File: src/rtl/fetch_pkg.sv
// Shared types and constants for the instruction fetch stage and its entry FIFO.
package fetch_pkg;

   typedef enum logic [1:0] {
      IDLE,
      WAIT,
      DROP
   } fetch_state_t;

   typedef struct packed {
      logic [31:0] instr;
      logic [31:0] pc;
   } fetch_entry_t;

   localparam int FIFO_DEPTH = 2;
   localparam int CNT_W      = $clog2(FIFO_DEPTH + 1);
   localparam int PTR_W      = $clog2(FIFO_DEPTH);
   localparam logic [CNT_W-1:0] FIFO_FULL = CNT_W'(FIFO_DEPTH);
   localparam logic [31:0] PC_STEP = 32'd4;

endpackage

File: src/rtl/fetch_fifo.sv
// Small synchronous FIFO of fetched {instr, pc} entries; flush dominates push and pop.
module fetch_fifo
   import fetch_pkg::*;
(
   input  logic             clk,
   input  logic             rst_n,
   input  logic             push,
   input  logic             pop,
   input  logic             flush,
   input  fetch_entry_t     wdata,
   output logic [CNT_W-1:0] count,
   output fetch_entry_t     head
);

   fetch_entry_t     mem_q [FIFO_DEPTH];
   logic [PTR_W-1:0] rd_ptr_q, rd_ptr_d;
   logic [PTR_W-1:0] wr_ptr;
   logic [CNT_W-1:0] count_q, count_d;
   logic             do_push, do_pop;

   always_comb begin
      do_push  = push && (count_q < FIFO_FULL);
      do_pop   = pop && (count_q != '0);
      wr_ptr   = rd_ptr_q + PTR_W'(count_q);
      rd_ptr_d = rd_ptr_q;
      count_d  = count_q;
      if (flush) begin
         rd_ptr_d = '0;
         count_d  = '0;
      end else begin
         if (do_pop) rd_ptr_d = rd_ptr_q + PTR_W'(1);
         unique case ({do_push, do_pop})
            2'b10:   count_d = count_q + CNT_W'(1);
            2'b01:   count_d = count_q - CNT_W'(1);
            default: count_d = count_q;
         endcase
      end
   end

   always_ff @(posedge clk or negedge rst_n) begin
      if (!rst_n) begin
         rd_ptr_q <= '0;
         count_q  <= '0;
         for (int i = 0; i < FIFO_DEPTH; i++) mem_q[i] <= '0;
      end else begin
         rd_ptr_q <= rd_ptr_d;
         count_q  <= count_d;
         if (do_push && !flush) mem_q[wr_ptr] <= wdata;
      end
   end

   // Empty FIFO presents zeros so the decoder never sees a stale word.
   assign count = count_q;
   assign head  = (count_q != '0) ? mem_q[rd_ptr_q] : '0;

endmodule

File: src/rtl/instr_fetch.sv
// Fetch stage: PC, single-outstanding memory request FSM, redirect handling and entry buffering.
module instr_fetch
   import fetch_pkg::*;
#(
   parameter logic [31:0] RESET_PC = 32'h0000_0000
) (
   input  logic        CLK,
   input  logic        RSTn,
   output logic        I_MEM_CSN,
   output logic [31:0] I_MEM_ADDR,
   input  logic        I_MEM_VALID,
   input  logic [31:0] I_MEM_DI,
   output logic [31:0] INSTR,
   output logic [31:0] INSTR_PC,
   output logic        INSTR_VALID,
   input  logic        INSTR_READY,
   input  logic        REDIRECT,
   input  logic [31:0] REDIRECT_PC
);

   localparam logic [31:0] ALIGN_MASK = ~32'h3;

   fetch_state_t     state_q, state_d;
   logic [31:0]      pc_q, pc_d;
   logic [31:0]      req_pc_q, req_pc_d;
   logic             issue, push, pop;
   logic [CNT_W-1:0] count;
   fetch_entry_t     push_entry, head;

   // Issue is gated by RSTn so the strobe stays inactive for the whole reset.
   always_comb begin
      state_d  = state_q;
      pc_d     = pc_q;
      req_pc_d = req_pc_q;
      push     = 1'b0;
      issue    = RSTn && (state_q == IDLE) && (count < FIFO_FULL) && !REDIRECT;

      unique case (state_q)
         IDLE: if (issue) state_d = WAIT;
         WAIT: begin
            if (I_MEM_VALID) begin
               push    = !REDIRECT;
               state_d = IDLE;
            end else if (REDIRECT) begin
               state_d = DROP;
            end
         end
         DROP: if (I_MEM_VALID) state_d = IDLE;
         default: state_d = IDLE;
      endcase

      if (REDIRECT) begin
         pc_d = REDIRECT_PC & ALIGN_MASK;
      end else if (issue) begin
         pc_d     = pc_q + PC_STEP;
         req_pc_d = pc_q;
      end
   end

   always_ff @(posedge CLK or negedge RSTn) begin
      if (!RSTn) begin
         state_q  <= IDLE;
         pc_q     <= RESET_PC & ALIGN_MASK;
         req_pc_q <= '0;
      end else begin
         state_q  <= state_d;
         pc_q     <= pc_d;
         req_pc_q <= req_pc_d;
      end
   end

   assign push_entry = '{instr: I_MEM_DI, pc: req_pc_q};
   assign pop        = INSTR_VALID && INSTR_READY;

   fetch_fifo u_fifo (
      .clk   (CLK),
      .rst_n (RSTn),
      .push  (push),
      .pop   (pop),
      .flush (REDIRECT),
      .wdata (push_entry),
      .count (count),
      .head  (head)
   );

   assign I_MEM_CSN   = !issue;
   assign I_MEM_ADDR  = pc_q;
   assign INSTR_VALID = (count != '0);
   assign INSTR       = head.instr;
   assign INSTR_PC    = head.pc;

endmodule

File: config.mk
export PLATFORM = ihp-sg13g2
export DESIGN_NAME = instr_fetch
export DESIGN_NICKNAME = d
export VERILOG_FILES = /design/src/rtl/fetch_pkg.sv /design/src/rtl/fetch_fifo.sv /design/src/rtl/instr_fetch.sv
export SDC_FILE = /design/constraint.sdc
export NUM_CORES = 1
export LEC_CHECK = 0
export BUFFER_PORTS_ARGS = -buffer_cell sg13g2_buf_2
export CAP_MARGIN = 20
export CORE_MARGIN = 35
export CORE_UTILIZATION = 40
export DETAILED_ROUTE_END_ITERATION = 6
export PLACE_DENSITY_LB_ADDON = 0.3
export SLEW_MARGIN = 20
export SYNTH_ARGS = -nofsm -noshare
export SYNTH_HDL_FRONTEND = slang
export SYNTH_SLANG_ARGS = --single-unit
File: constraint.sdc
create_clock -name CLK -period 1.3 [get_ports CLK]
set_input_delay 0.26 -clock CLK [delete_from_list [all_inputs] [get_ports CLK]]
set_output_delay 0.26 -clock CLK [all_outputs]
set_load 0.005 [all_outputs]
==> results of run 1 <==
cells by family (layout without fill, tap and decap cells):
group	Yosys count	count (layout)	synth area share
AO/OA/AOI/OAI	103	103	0.0586
XOR/XNOR	27	27	0.0244
buffers and inverters	66	397	0.0365
flip-flops	189	189	0.576
AND/OR/NAND/NOR	246	246	0.133
multiplexers	151	151	0.170
other	1	4	0.000452
power groups by stage:
stage                     Combinational, mW  Sequential (mW)  Clock, mW
after floorplan                       0.995             9.86          0
after global placement                 1.48             9.98          0
after detailed placement               1.51             9.99          0
after CTS                              1.60             9.94       5.53
after global routing                   1.84             10.0       5.76
final                                  1.67             9.91       5.44
sequential cells by signal (all words and copies together) (netlist names):
name             count
u_fifo.mem_q       124
I_MEM_ADDR          30
req_pc_q            30
state_q              2
u_fifo.count         2
u_fifo.rd_ptr_q      1
path summary, 6_finish.rpt:
path	from	to	cells past startpoint
worst max register to register	u_fifo.count[1]	I_MEM_ADDR[20]	9
worst min-delay path	I_MEM_VALID	state_q[1]	2
max in group asynchronous	RSTn	u_fifo.mem_q[114]	6
worst max-delay path	u_fifo.rd_ptr_q	INSTR_PC[11]	7
worst min register to register	req_pc_q[9]	req_pc_q[9]	2
min in group asynchronous	RSTn	u_fifo.mem_q[90]	3
layout make-up:
type,instances,area share
Clock buffer,49,0.0700
Sequential cell,189,0.431
Clock inverter,3,0.000760
Tie cell,4,0.00135
Timing Repair Buffer,337,0.185
Multi-Input combinational cell,527,0.310
Inverter,8,0.00203
stage by stage:
stage | util | setup WS [ns] | area, um2 | power (mW)
6_report | 0.546 | -0.0854 | 21500 | 17.0
5_1_grt | 0.546 | -0.155 | 21500 | 17.6
4_1_cts | 0.531 | -0.114 | 20900 | 17.1
3_5_place_dp | 0.469 | -0.0280 | 18500 | 11.5
3_3_place_gp | 0.469 | -0.0225 | 18500 | 11.5
2_1_floorplan | - | 0.155 | 16100 | 10.9
metal layers:
layer,wire (um),share of wire,GRT usage,up-vias
Metal4,139,0.0041,0,0
Metal5,0,0,0,-
Metal1,-,-,-,3507
Metal3,16700,0.49,0.109,39
Metal2,17500,0.51,0.135,2871
Yosys cell counts (4+ instances only):
library cell  instances
o21ai_1              32
buf_1                39
and2_1                5
nor2b_1               6
mux2_1              151
xnor2_1              19
nand2_1             110
nor4_1                9
inv_1                 8
nor4_2                4
nand3_1               5
a21oi_1              67
a22oi_1               4
dfrbpq_1            189
xor2_1                8
nand2b_1             71
buf_4                16
nor3_1               10
nor2_1                8
nand4_1               7
placed cells by master, fill, tap and decap left out, drive strengths merged, types with 7 or more instances in the layout:
cell type  synthesis  routed
buf               58     386
dfrbpq           189     189
mux2             151     151
nand2            110     110
nand2b            71      71
a21oi             67      67
o21ai             32      32
xnor2             19      19
nor4              13      13
inv                8      11
nor2              10      10
nor3              10      10
xor2               8       8
nand4              7       7
nor2b              7       7
timing repair:
action	in CTS	in global routing
gates cloned	0	0
setup endpoints to repair	63	132
resized for setup	105	79
hold endpoints to repair	0	0
setup buffers	18	11
pin swaps	28	39
critical path, delay by kind of cell (launching register included):
kind                   cells  cell delay (ns)
AOI/OAI and AO/OA          1             0.07
buffers and inverters      5             0.40
DFF                        1             0.20
and+or+nand+nor            1             0.09
==> out/summary.md, run 1 <==
## Run status
- result of the run: complete, but fails checks
- violated checks: max-fanout violations, negative setup slack

## Yosys
- sequential element share of the synthesized area: 0.576
- Yosys warnings: 1
- primary flip-flop cell chosen by synthesis mapping: dfrbpq_1
- Yosys top cell by area: dfrbpq_1
- top cell type's share of synthesized area: 0.576
- Avg Synthesized Cell Area: 20.5 um2
- gate count after technology mapping: 783
- total standard cell area after synthesis: 0.0161 mm2
- leading post-synthesis cells by cell area: dfrbpq_1 58%, mux2_1 17%, nand2_1 5.0%
- number of register bits inferred by synthesis: 189
- count of distinct cell types in the synthesized netlist: 28

## Job
- max-cap violation count: 0

## Power and ir drop
- leakage power summed over all cells: 1300 nW
- maximum vdd drop: 14.7 mV
- total power divided by cell area: 792 mW/mm2
- power spent charging and discharging nets: 2.91 mW
- proportion of power drawn by the clock network: 0.320
- Net Sw Frac: 0.171
- sequential share of power: 0.582
- proportion of power drawn by combinational gates: 0.098
- internal power of the cells: 14.1 mW

## CTS
- hold buffer count at cts: 0
- clock slew at reported path FFs: 0.03 ns
- # H-tree levels: 5
- number of buffers added by the clock tree synthesis step: 49
- clock insertion delay at the later pin of the skew report: 0.37 ns
- maximum clock insertion buffer count: 3
- sinks on the clock net: 189
- clk root buf: buf_8
- CTS tree: done

## STA
- maximum clock frequency: 722 MHz
- WHS: 0.0284 ns
- unrepaired setup endpoints after global routing: true
- Final TNS setup: -1.90 ns
- period utilisation layout: 1.07
- min Tclk post-route: 1.39 ns
- max-slew violations: 0
- pins over their fanout limit: 1
- final number of hold-violating endpoints: 0
- final worst clock skew: 0.0111 ns
- Final setup viols: 54
- relative max-transition margin: 0.906
- Worst Tran Pin Value: 0.235 ns
- final setup slack of the worst path: -0.0854 ns

## Setup path
- register-to-register setup slack: 0.05 ns
- master of the slowest instance on the critical path: dfrbpq_2
- Critical Path, Cell by Cell: buf_8 -> buf_16 -> buf_16 -> buf_16 -> nand2b_1 -> a21oi_2 -> buf_2
- CP Data Required Time: 1.04 ns
- largest stage delay on the critical path: 0.20 ns
- crit path capture type: output pin
- data arrival time of the critical path: 1.13 ns
- critical path startpoint category: flip-flop
- dominant cell type by count on the critical path: buf_16
- class of the most critical setup path: reg2out
- critical-path maximum fanout: 8

## Floorplan
- Die Area: 0.0731 mm2
- height of the die: 270 um
- io pins: 167
- Core Footprint: 0.0393 mm2
- x dimension of the die: 270 um
- initial cell density of the core: 0.408
- n_taps: 0
- row cnt: 52

## Route
- drt via density: 5.74
- number of iterations in the first detailed-routing pass: 4
- number of nets still failing antenna checks after routing: 0
- number of design rule violations left after detail routing: 0
- overall routed net length: 34300 um
- mean routed wirelength per cell: 30.7 um
- number of DRC violations after detailed-routing iteration 0: 142
- via count of the routed design: 6417

## Place
- number of port buffers: 160
- half-perimeter wire length of the detailed placement result: 26700 um
- placer congestion estimate: 0.544
- number of cells in the design after placement: 1042

## Global route
- Congestion Overflow GR: 0
- pin count of the biggest net entering global routing: 17
- initial antenna violation count: 0
- vias in the first global route: 6961
- global-route wire length before repair: 50400 um
- global routing usage summed across all routing layers: 0.0603

## Cells and area
- Final #Nets: 1185
- fraction of layout cells with a size suffix above 1: 0.346
- combined flip-flop and latch cell area: 0.00927 mm2
- antenna diode instance count: 0
- number of standard cells in the layout, taps in and fillers out: 1117
- area taken by multi-input logic gates: 0.00666 mm2
- fill cell instance count of the final layout: 2047
- Area Overhead vs Synth: 33.7%

## Min path
- type of the tightest min-delay check: in2reg

Note: power is estimated with default switching activity, not from simulation.
==> inputs of run 2 (changes only) <==
--- a/config.mk
+++ b/config.mk
@@ -10,6 +10,7 @@
 export CORE_MARGIN = 35
 export CORE_UTILIZATION = 40
 export DETAILED_ROUTE_END_ITERATION = 6
+export MAX_ROUTING_LAYER = Metal4
 export PLACE_DENSITY_LB_ADDON = 0.3
 export SLEW_MARGIN = 20
 export SYNTH_ARGS = -nofsm -noshare
==> out/summary.md, run 2 (synthesis gave the netlist of run 1 again) <==
## Power and ir drop
- total power divided by cell area: 792 mW/mm2, about the same
- total power consumption of the routed design: 17.0 mW, about the same
- proportion of power drawn by combinational gates: 0.098, about the same
- maximum vdd drop: 14.7 mV, +0.19%
- leakage power summed over all cells: 1300 nW, -0.12%
- sequential share of power: 0.582, about the same
- proportion of power drawn by the clock network: 0.319, about the same
- power spent charging and discharging nets: 2.91 mW, about the same
- Net Sw Frac: 0.171, about the same
- internal power of the cells: 14.1 mW, about the same

## CTS
- clock slew at reported path FFs: 0.03 ns, about the same
- number of buffers added by the clock tree synthesis step: 49, unchanged
- clock insertion delay at the later pin of the skew report: 0.37 ns, about the same
- CTS tree: done
- # H-tree levels: 5, unchanged
- sinks on the clock net: 189, unchanged
- clk root buf: buf_8
- maximum clock insertion buffer count: 3, unchanged

## Min path
- type of the tightest min-delay check: in2reg

## Setup path
- CP Data Required Time: 1.04 ns, about the same
- worst flop-to-flop path endpoint: I_MEM_ADDR[21]
- startpoint of the worst-slack reg-to-reg timing path: u_fifo.count[1]
- data arrival time of the critical path: 1.12 ns, about the same
- CP startpoint: u_fifo.rd_ptr_q
- critical path startpoint category: flip-flop
- cell count of the worst reg-to-reg path: 9, unchanged
- register-to-register setup slack: 0.04 ns, about the same
- critical-path maximum fanout: 8, unchanged
- class of the most critical setup path: reg2out
- crit path capture type: output pin
- worst setup path endpoint: INSTR_PC[11]

## Route
- number of DRC violations after detailed-routing iteration 0: 164, +15%
- number of nets still failing antenna checks after routing: 0, unchanged
- number of iterations in the first detailed-routing pass: 4, unchanged
- number of design rule violations left after detail routing: 0, unchanged
- drt via density: 5.71, -0.60%
- via count of the routed design: 6384, -0.51%
- mean routed wirelength per cell: 30.7 um, -0.12%
- overall routed net length: 34300 um, about the same

## Floorplan
- Core Footprint: 0.0393 mm2, unchanged
- n_taps: 0, unchanged
- Die Area: 0.0731 mm2, unchanged
- row cnt: 52, unchanged
- height of the die: 270 um, unchanged
- io pins: 167, unchanged
- initial cell density of the core: 0.408, unchanged
- x dimension of the die: 270 um, unchanged

## Cells and area
- Area Overhead vs Synth: 33.8%, about the same
- core utilization of the finished layout: 0.546, about the same
- fill cell instance count of the final layout: 2051, +0.20%
- fraction of layout cells with a size suffix above 1: 0.345, -0.00120
- antenna diode instance count: 0, unchanged
- number of standard cells in the layout, taps in and fillers out: 1118, +0.090%
- area taken by multi-input logic gates: 0.00665 mm2, -0.14%
- Final #Nets: 1186, +0.084%
- combined flip-flop and latch cell area: 0.00927 mm2, unchanged
- leading cell type in the layout, fill and taps excluded: dfrbpq_1
- post-route design area: 0.0215 mm2, about the same
- Most flops, register: u_fifo.mem_q
- max FFs per register: 124, unchanged
- leading cell types in the layout, fill and taps excluded: 185 x dfrbpq_1, 177 x buf_2, 151 x mux2_1

## Global route
- global-route wire length before repair: 50400 um, about the same
- pin count of the biggest net entering global routing: 17, unchanged
- global routing usage summed across all routing layers: 0.0832, +0.0229
- initial antenna violation count: 0, unchanged
- vias in the first global route: 6999, +0.55%
- Congestion Overflow GR: 0, unchanged

## STA
- final number of hold-violating endpoints: 0, unchanged
- Final setup viols: 53, -1.9%
- pins over their fanout limit: 1, unchanged
- WHS: 0.0291 ns, +0.000681 ns
- Worst Tran Pin Value: 0.242 ns, +0.00706 ns
- final setup slack of the worst path: -0.0822 ns, +0.00310 ns
- Final TNS setup: -1.98 ns, -0.0793 ns
- min Tclk post-route: 1.38 ns, -0.00310 ns
- period utilisation layout: 1.06, -0.00239
- relative max-transition margin: 0.904, -0.00282
- unrepaired setup endpoints after global routing: true
- final worst clock skew: 0.0109 ns, -0.000250 ns
- max-slew violations: 0, unchanged
- maximum clock frequency: 723 MHz, +0.22%

## Place
- half-perimeter wire length of the detailed placement result: 26700 um, unchanged
- worst slack after detailed placement: -0.0280 ns, unchanged
- number of port buffers: 160, unchanged
- number of cells in the design after placement: 1042, unchanged
- post-detailed-placement cell area: 0.0185 mm2, unchanged
- placer congestion estimate: 0.679, +25%

## Job
- max-cap violation count: 0, unchanged

## Run status
- result of the run: complete, but fails checks
- violated checks: max-fanout violations, negative setup slack

run 2: power by group through the flow:
stage	Combinational, mW	Clock [mW]	Sequential [mW]
after floorplan	0.995	0	9.86
after global placement	1.48	0	9.98
final	1.68	5.44	9.92
after detailed placement	1.51	0	9.99
after CTS	1.60	5.53	9.94
after global routing	1.84	5.76	10.0
run 2: worst min path at each step:
stage	startpoint	end	slack (ns)	cells past startpoint
6_report	I_MEM_VALID	state_q[1]	0.03	2
5_1_grt	I_MEM_VALID	state_q[1]	0.02	2
4_1_cts	I_MEM_VALID	state_q[1]	0.006	2
3_5_place_dp	req_pc_q[9]	req_pc_q[9]	0.29	2
3_3_place_gp	req_pc_q[9]	req_pc_q[9]	0.29	2
2_1_floorplan	req_pc_q[13]	req_pc_q[13]	0.27	2
run 2: area by class of cell:
class	count	share of cell area
Clock buffer	49	0.0700
Clock inverter	3	0.000759
Inverter	8	0.00203
Multi-Input combinational cell	527	0.309
Sequential cell	189	0.431
Tie cell	4	0.00135
Timing Repair Buffer	338	0.186
run 2: layer usage:
metal | vias to the layer above | global-route usage | wire, um
Metal1 | 3508 | - | -
Metal2 | 2840 | 0.134 | 17300
Metal3 | 36 | 0.109 | 16700
Metal4 | 0 | 0 | 286
Metal5 | - | - | 0
run 2: what timing repair did:
item / in CTS / in global routing
hold buffers: 0 / 0
setup endpoints to repair: 63 / 132
pin swaps: 28 / 35
setup buffers: 18 / 11
gates resized for setup: 105 / 79
run 2: critical path: stages, from the launching register on:
cell and delay (ns):
dfrbpq_2 0.20, buf_8 0.09, buf_16 0.08, buf_16 0.07
buf_16 0.07, nand2b_1 0.09, a21oi_2 0.07, buf_2 0.09
==> inputs of run 3 (changes only) <==
--- a/config.mk
+++ b/config.mk
@@ -5,6 +5,7 @@
 export SDC_FILE = /design/constraint.sdc
 export NUM_CORES = 1
 export LEC_CHECK = 0
+export ABC_AREA = 1
 export BUFFER_PORTS_ARGS = -buffer_cell sg13g2_buf_2
 export CAP_MARGIN = 20
 export CORE_MARGIN = 35
==> out/summary.md, run 3 <==
## Cells and area
- leading cell type in the layout, fill and taps excluded: o21ai_1
- fraction of layout cells with a size suffix above 1: 0.275, -0.0698
- max FFs per register: 124, unchanged
- fill cell instance count of the final layout: 2119, +3.3%
- post-route design area: 0.0226 mm2, +5.1%
- Most flops, register: u_fifo.mem_q
- Final #Nets: 1501, +27%
- Area Overhead vs Synth: 41.6%
- leading cell types in the layout, fill and taps excluded: 229 x o21ai_1, 193 x buf_2, 187 x nand2_1
- antenna diode instance count: 0, unchanged

## Power and ir drop
- maximum vdd drop: 28.7 mV, +95%
- total power consumption of the routed design: 23.5 mW, +38%
- leakage power summed over all cells: 1230 nW, -5.5%
- total power divided by cell area: 1040 mW/mm2, +31%

## Min path
- Hold Crit Endpoint: u_fifo.mem_q[97]
- type of the tightest min-delay check: in2reg
- worst hold path cell count: 3, +1
- startpoint of the worst hold path: I_MEM_DI[1]

## Place
- half-perimeter wire length of the detailed placement result: 29000 um, +8.5%
- placer congestion estimate: 0.675, -0.55%
- number of port buffers: 160, unchanged
- post-detailed-placement cell area: 0.0189 mm2, +2.3%

## Global route
- Congestion Overflow GR: 0, unchanged
- vias in the first global route: 8802, +26%
- pin count of the biggest net entering global routing: 17, unchanged
- global routing usage summed across all routing layers: 0.0941, +0.0109
- global-route wire length before repair: 58600 um, +16%
- initial antenna violation count: 0, unchanged

## STA
- Worst Tran Pin Value: 0.275 ns, +0.0337 ns
- final worst clock skew: 0.00647 ns, -0.00441 ns
- final number of hold-violating endpoints: 0, unchanged
- period utilisation layout: 1.37, +0.304
- Final setup viols: 80, +51%
- unrepaired setup endpoints after global routing: true
- relative max-transition margin: 0.890, -0.0134
- pins over their fanout limit: 1, unchanged
- max-slew violations: 0, unchanged
- final setup slack of the worst path: -0.478 ns, -0.396 ns
- maximum clock frequency: 562 MHz, -22%
- Final TNS setup: -10.19 ns, -8.21 ns
- min Tclk post-route: 1.78 ns, +0.396 ns

## Setup path
- crit path capture type: flip-flop
- critical path's top delay family: simple AND/OR/NAND/NOR gates
- dominant cell type by count on the critical path: nor3_2
- cell count of the worst reg-to-reg path: 11, +2
- buffers plus inverters on the worst setup path: 0, -5
- Critical Path, Cell by Cell: nand3_1 -> nor3_2 -> nand4_1 -> nor3_2 -> nand4_1 -> nor3_2 -> nand4_1 -> nor3_2 -> nand3_1 -> nand2_1 -> nand3_1
- startpoint of the worst-slack reg-to-reg timing path: I_MEM_ADDR[3]
- worst flop-to-flop path endpoint: I_MEM_ADDR[30]
- critical-path maximum fanout: 4, -4
- CP Data Required Time: 1.54 ns, +0.50 ns
- critical path startpoint category: flip-flop
- class of the most critical setup path: reg2reg
- master of the slowest instance on the critical path: dfrbpq_2
- largest stage delay on the critical path: 0.20 ns, about the same
- register-to-register setup slack: -0.48 ns, -0.52 ns
- data arrival time of the critical path: 2.02 ns, +0.90 ns

## Yosys
- primary flip-flop cell chosen by synthesis mapping: dfrbpq_1
- gate count after technology mapping: 1025, +31%
- count of distinct cell types in the synthesized netlist: 22, -21%
- total standard cell area after synthesis: 0.0160 mm2, -0.69%
- number of register bits inferred by synthesis: 189, unchanged
- Yosys top cell by area: dfrbpq_1
- top cell type's share of synthesized area: 0.580, +0.00403
- leading post-synthesis cells by cell area: dfrbpq_1 58%, o21ai_1 13%, nand2_1 8.9%
- most used standard cell by instance count after synthesis: o21ai_1
- Yosys warnings: 1, unchanged
- sequential element share of the synthesized area: 0.580, +0.00403
- ranking of synthesized cells by instance count: 229 x o21ai_1, 196 x nand2_1, 189 x dfrbpq_1, 157 x inv_1, 75 x a21oi_1
- Avg Synthesized Cell Area: 15.6 um2, -24%

## Floorplan
- initial cell density of the core: 0.407, -0.00184
- io pins: 167, unchanged
- x dimension of the die: 270 um, -0.26%
- n_taps: 0, unchanged
- height of the die: 270 um, -0.26%
- row cnt: 52, unchanged
- Core Footprint: 0.0392 mm2, -0.24%
- Die Area: 0.0728 mm2, -0.51%

## Route
- number of design rule violations left after detail routing: 0, unchanged
- drt via density: 5.72, +0.12%
- via count of the routed design: 8198, +28%
- number of nets still failing antenna checks after routing: 0, unchanged
- number of iterations in the first detailed-routing pass: 4, unchanged
- number of DRC violations after detailed-routing iteration 0: 300, +83%
- mean routed wirelength per cell: 26.9 um, -12%
- overall routed net length: 38600 um, +12%

## CTS
- # H-tree levels: 5, unchanged
- maximum clock insertion buffer count: 3, unchanged
- CTS tree: done
- clk root buf: buf_8
- clock insertion delay at the later pin of the skew report: 0.38 ns, about the same
- sinks on the clock net: 189, unchanged
- number of buffers added by the clock tree synthesis step: 49, unchanged
- clock slew at reported path FFs: 0.03 ns, about the same

## Run status
- result of the run: complete, but fails checks
- violated checks: max-fanout violations, negative setup slack

## Job
- max-cap violation count: 0, unchanged

==> run 3: routing by layer <==
metal   track usage  up-vias  wire, um
Metal1            -     4307         -
Metal2        0.150     3799     19100
Metal3        0.124       92     19000
Metal4     0.000407        0       459
Metal5            -        -         0
==> run 3: final cells by class <==
class	count	area, um2	area share
Multi-Input combinational cell	607	5550	0.246
Clock inverter	3	16.3	0.000723
Sequential cell	189	9270	0.410
Tie cell	4	29.0	0.00128
Clock buffer	50	1510	0.0669
Timing Repair Buffer	424	5340	0.236
Inverter	157	875	0.0387
==> run 3: stage by stage <==
step | cells | setup WS, ns | hold slack (ns) | util
after global routing | 1434 | -0.654 | 0.0497 | 0.576
after global placement | 1330 | -0.357 | 0.277 | 0.481
after CTS | 1429 | -0.390 | 0.0504 | 0.556
final | 1434 | -0.478 | 0.0786 | 0.576
after detailed placement | 1330 | -0.447 | 0.281 | 0.481
after floorplan | 1028 | -0.463 | 0.268 | -
==> run 3: cell families after synthesis <==
logic type / synth area share
compound gates: 0.193
xor+xnor: 0.00910
buf+inv: 0.0858
flops: 0.580
other cells: 0.000455
simple gates: 0.132
==> run 3: worst register-to-register path, delay by kind of cell, from the launching register on <==
family	cells	stage delay, ns
and+or+nand+nor	11	1.46
DFF	1	0.20
==> run 3: how the worst max path moves through the flow <==
stage / startpoint / to / slack (ns) / cells past startpoint
2_1_floorplan: I_MEM_ADDR[4] / I_MEM_ADDR[30] / -0.46 / 11
3_3_place_gp: I_MEM_ADDR[5] / I_MEM_ADDR[30] / -0.36 / 12
3_5_place_dp: I_MEM_ADDR[2] / I_MEM_ADDR[31] / -0.45 / 13
4_1_cts: I_MEM_ADDR[2] / I_MEM_ADDR[29] / -0.39 / 12
5_1_grt: I_MEM_ADDR[3] / I_MEM_ADDR[29] / -0.65 / 13
6_report: I_MEM_ADDR[3] / I_MEM_ADDR[30] / -0.48 / 11
==> run 3: what timing repair did <==
item,CTS,global route
endpoints found under the hold margin,1,0
endpoints found under the setup margin,82,207
hold buffers,1,0
cloned,0,0
setup buffers,51,31
pin swaps,32,38
gates resized for setup,129,99
==> run 3: report_power, final <==
group	internal, mW	switching (mW)	total, mW
registers	10.9	0.766	11.6
logic	3.41	2.96	6.37
clock network	3.67	1.81	5.48
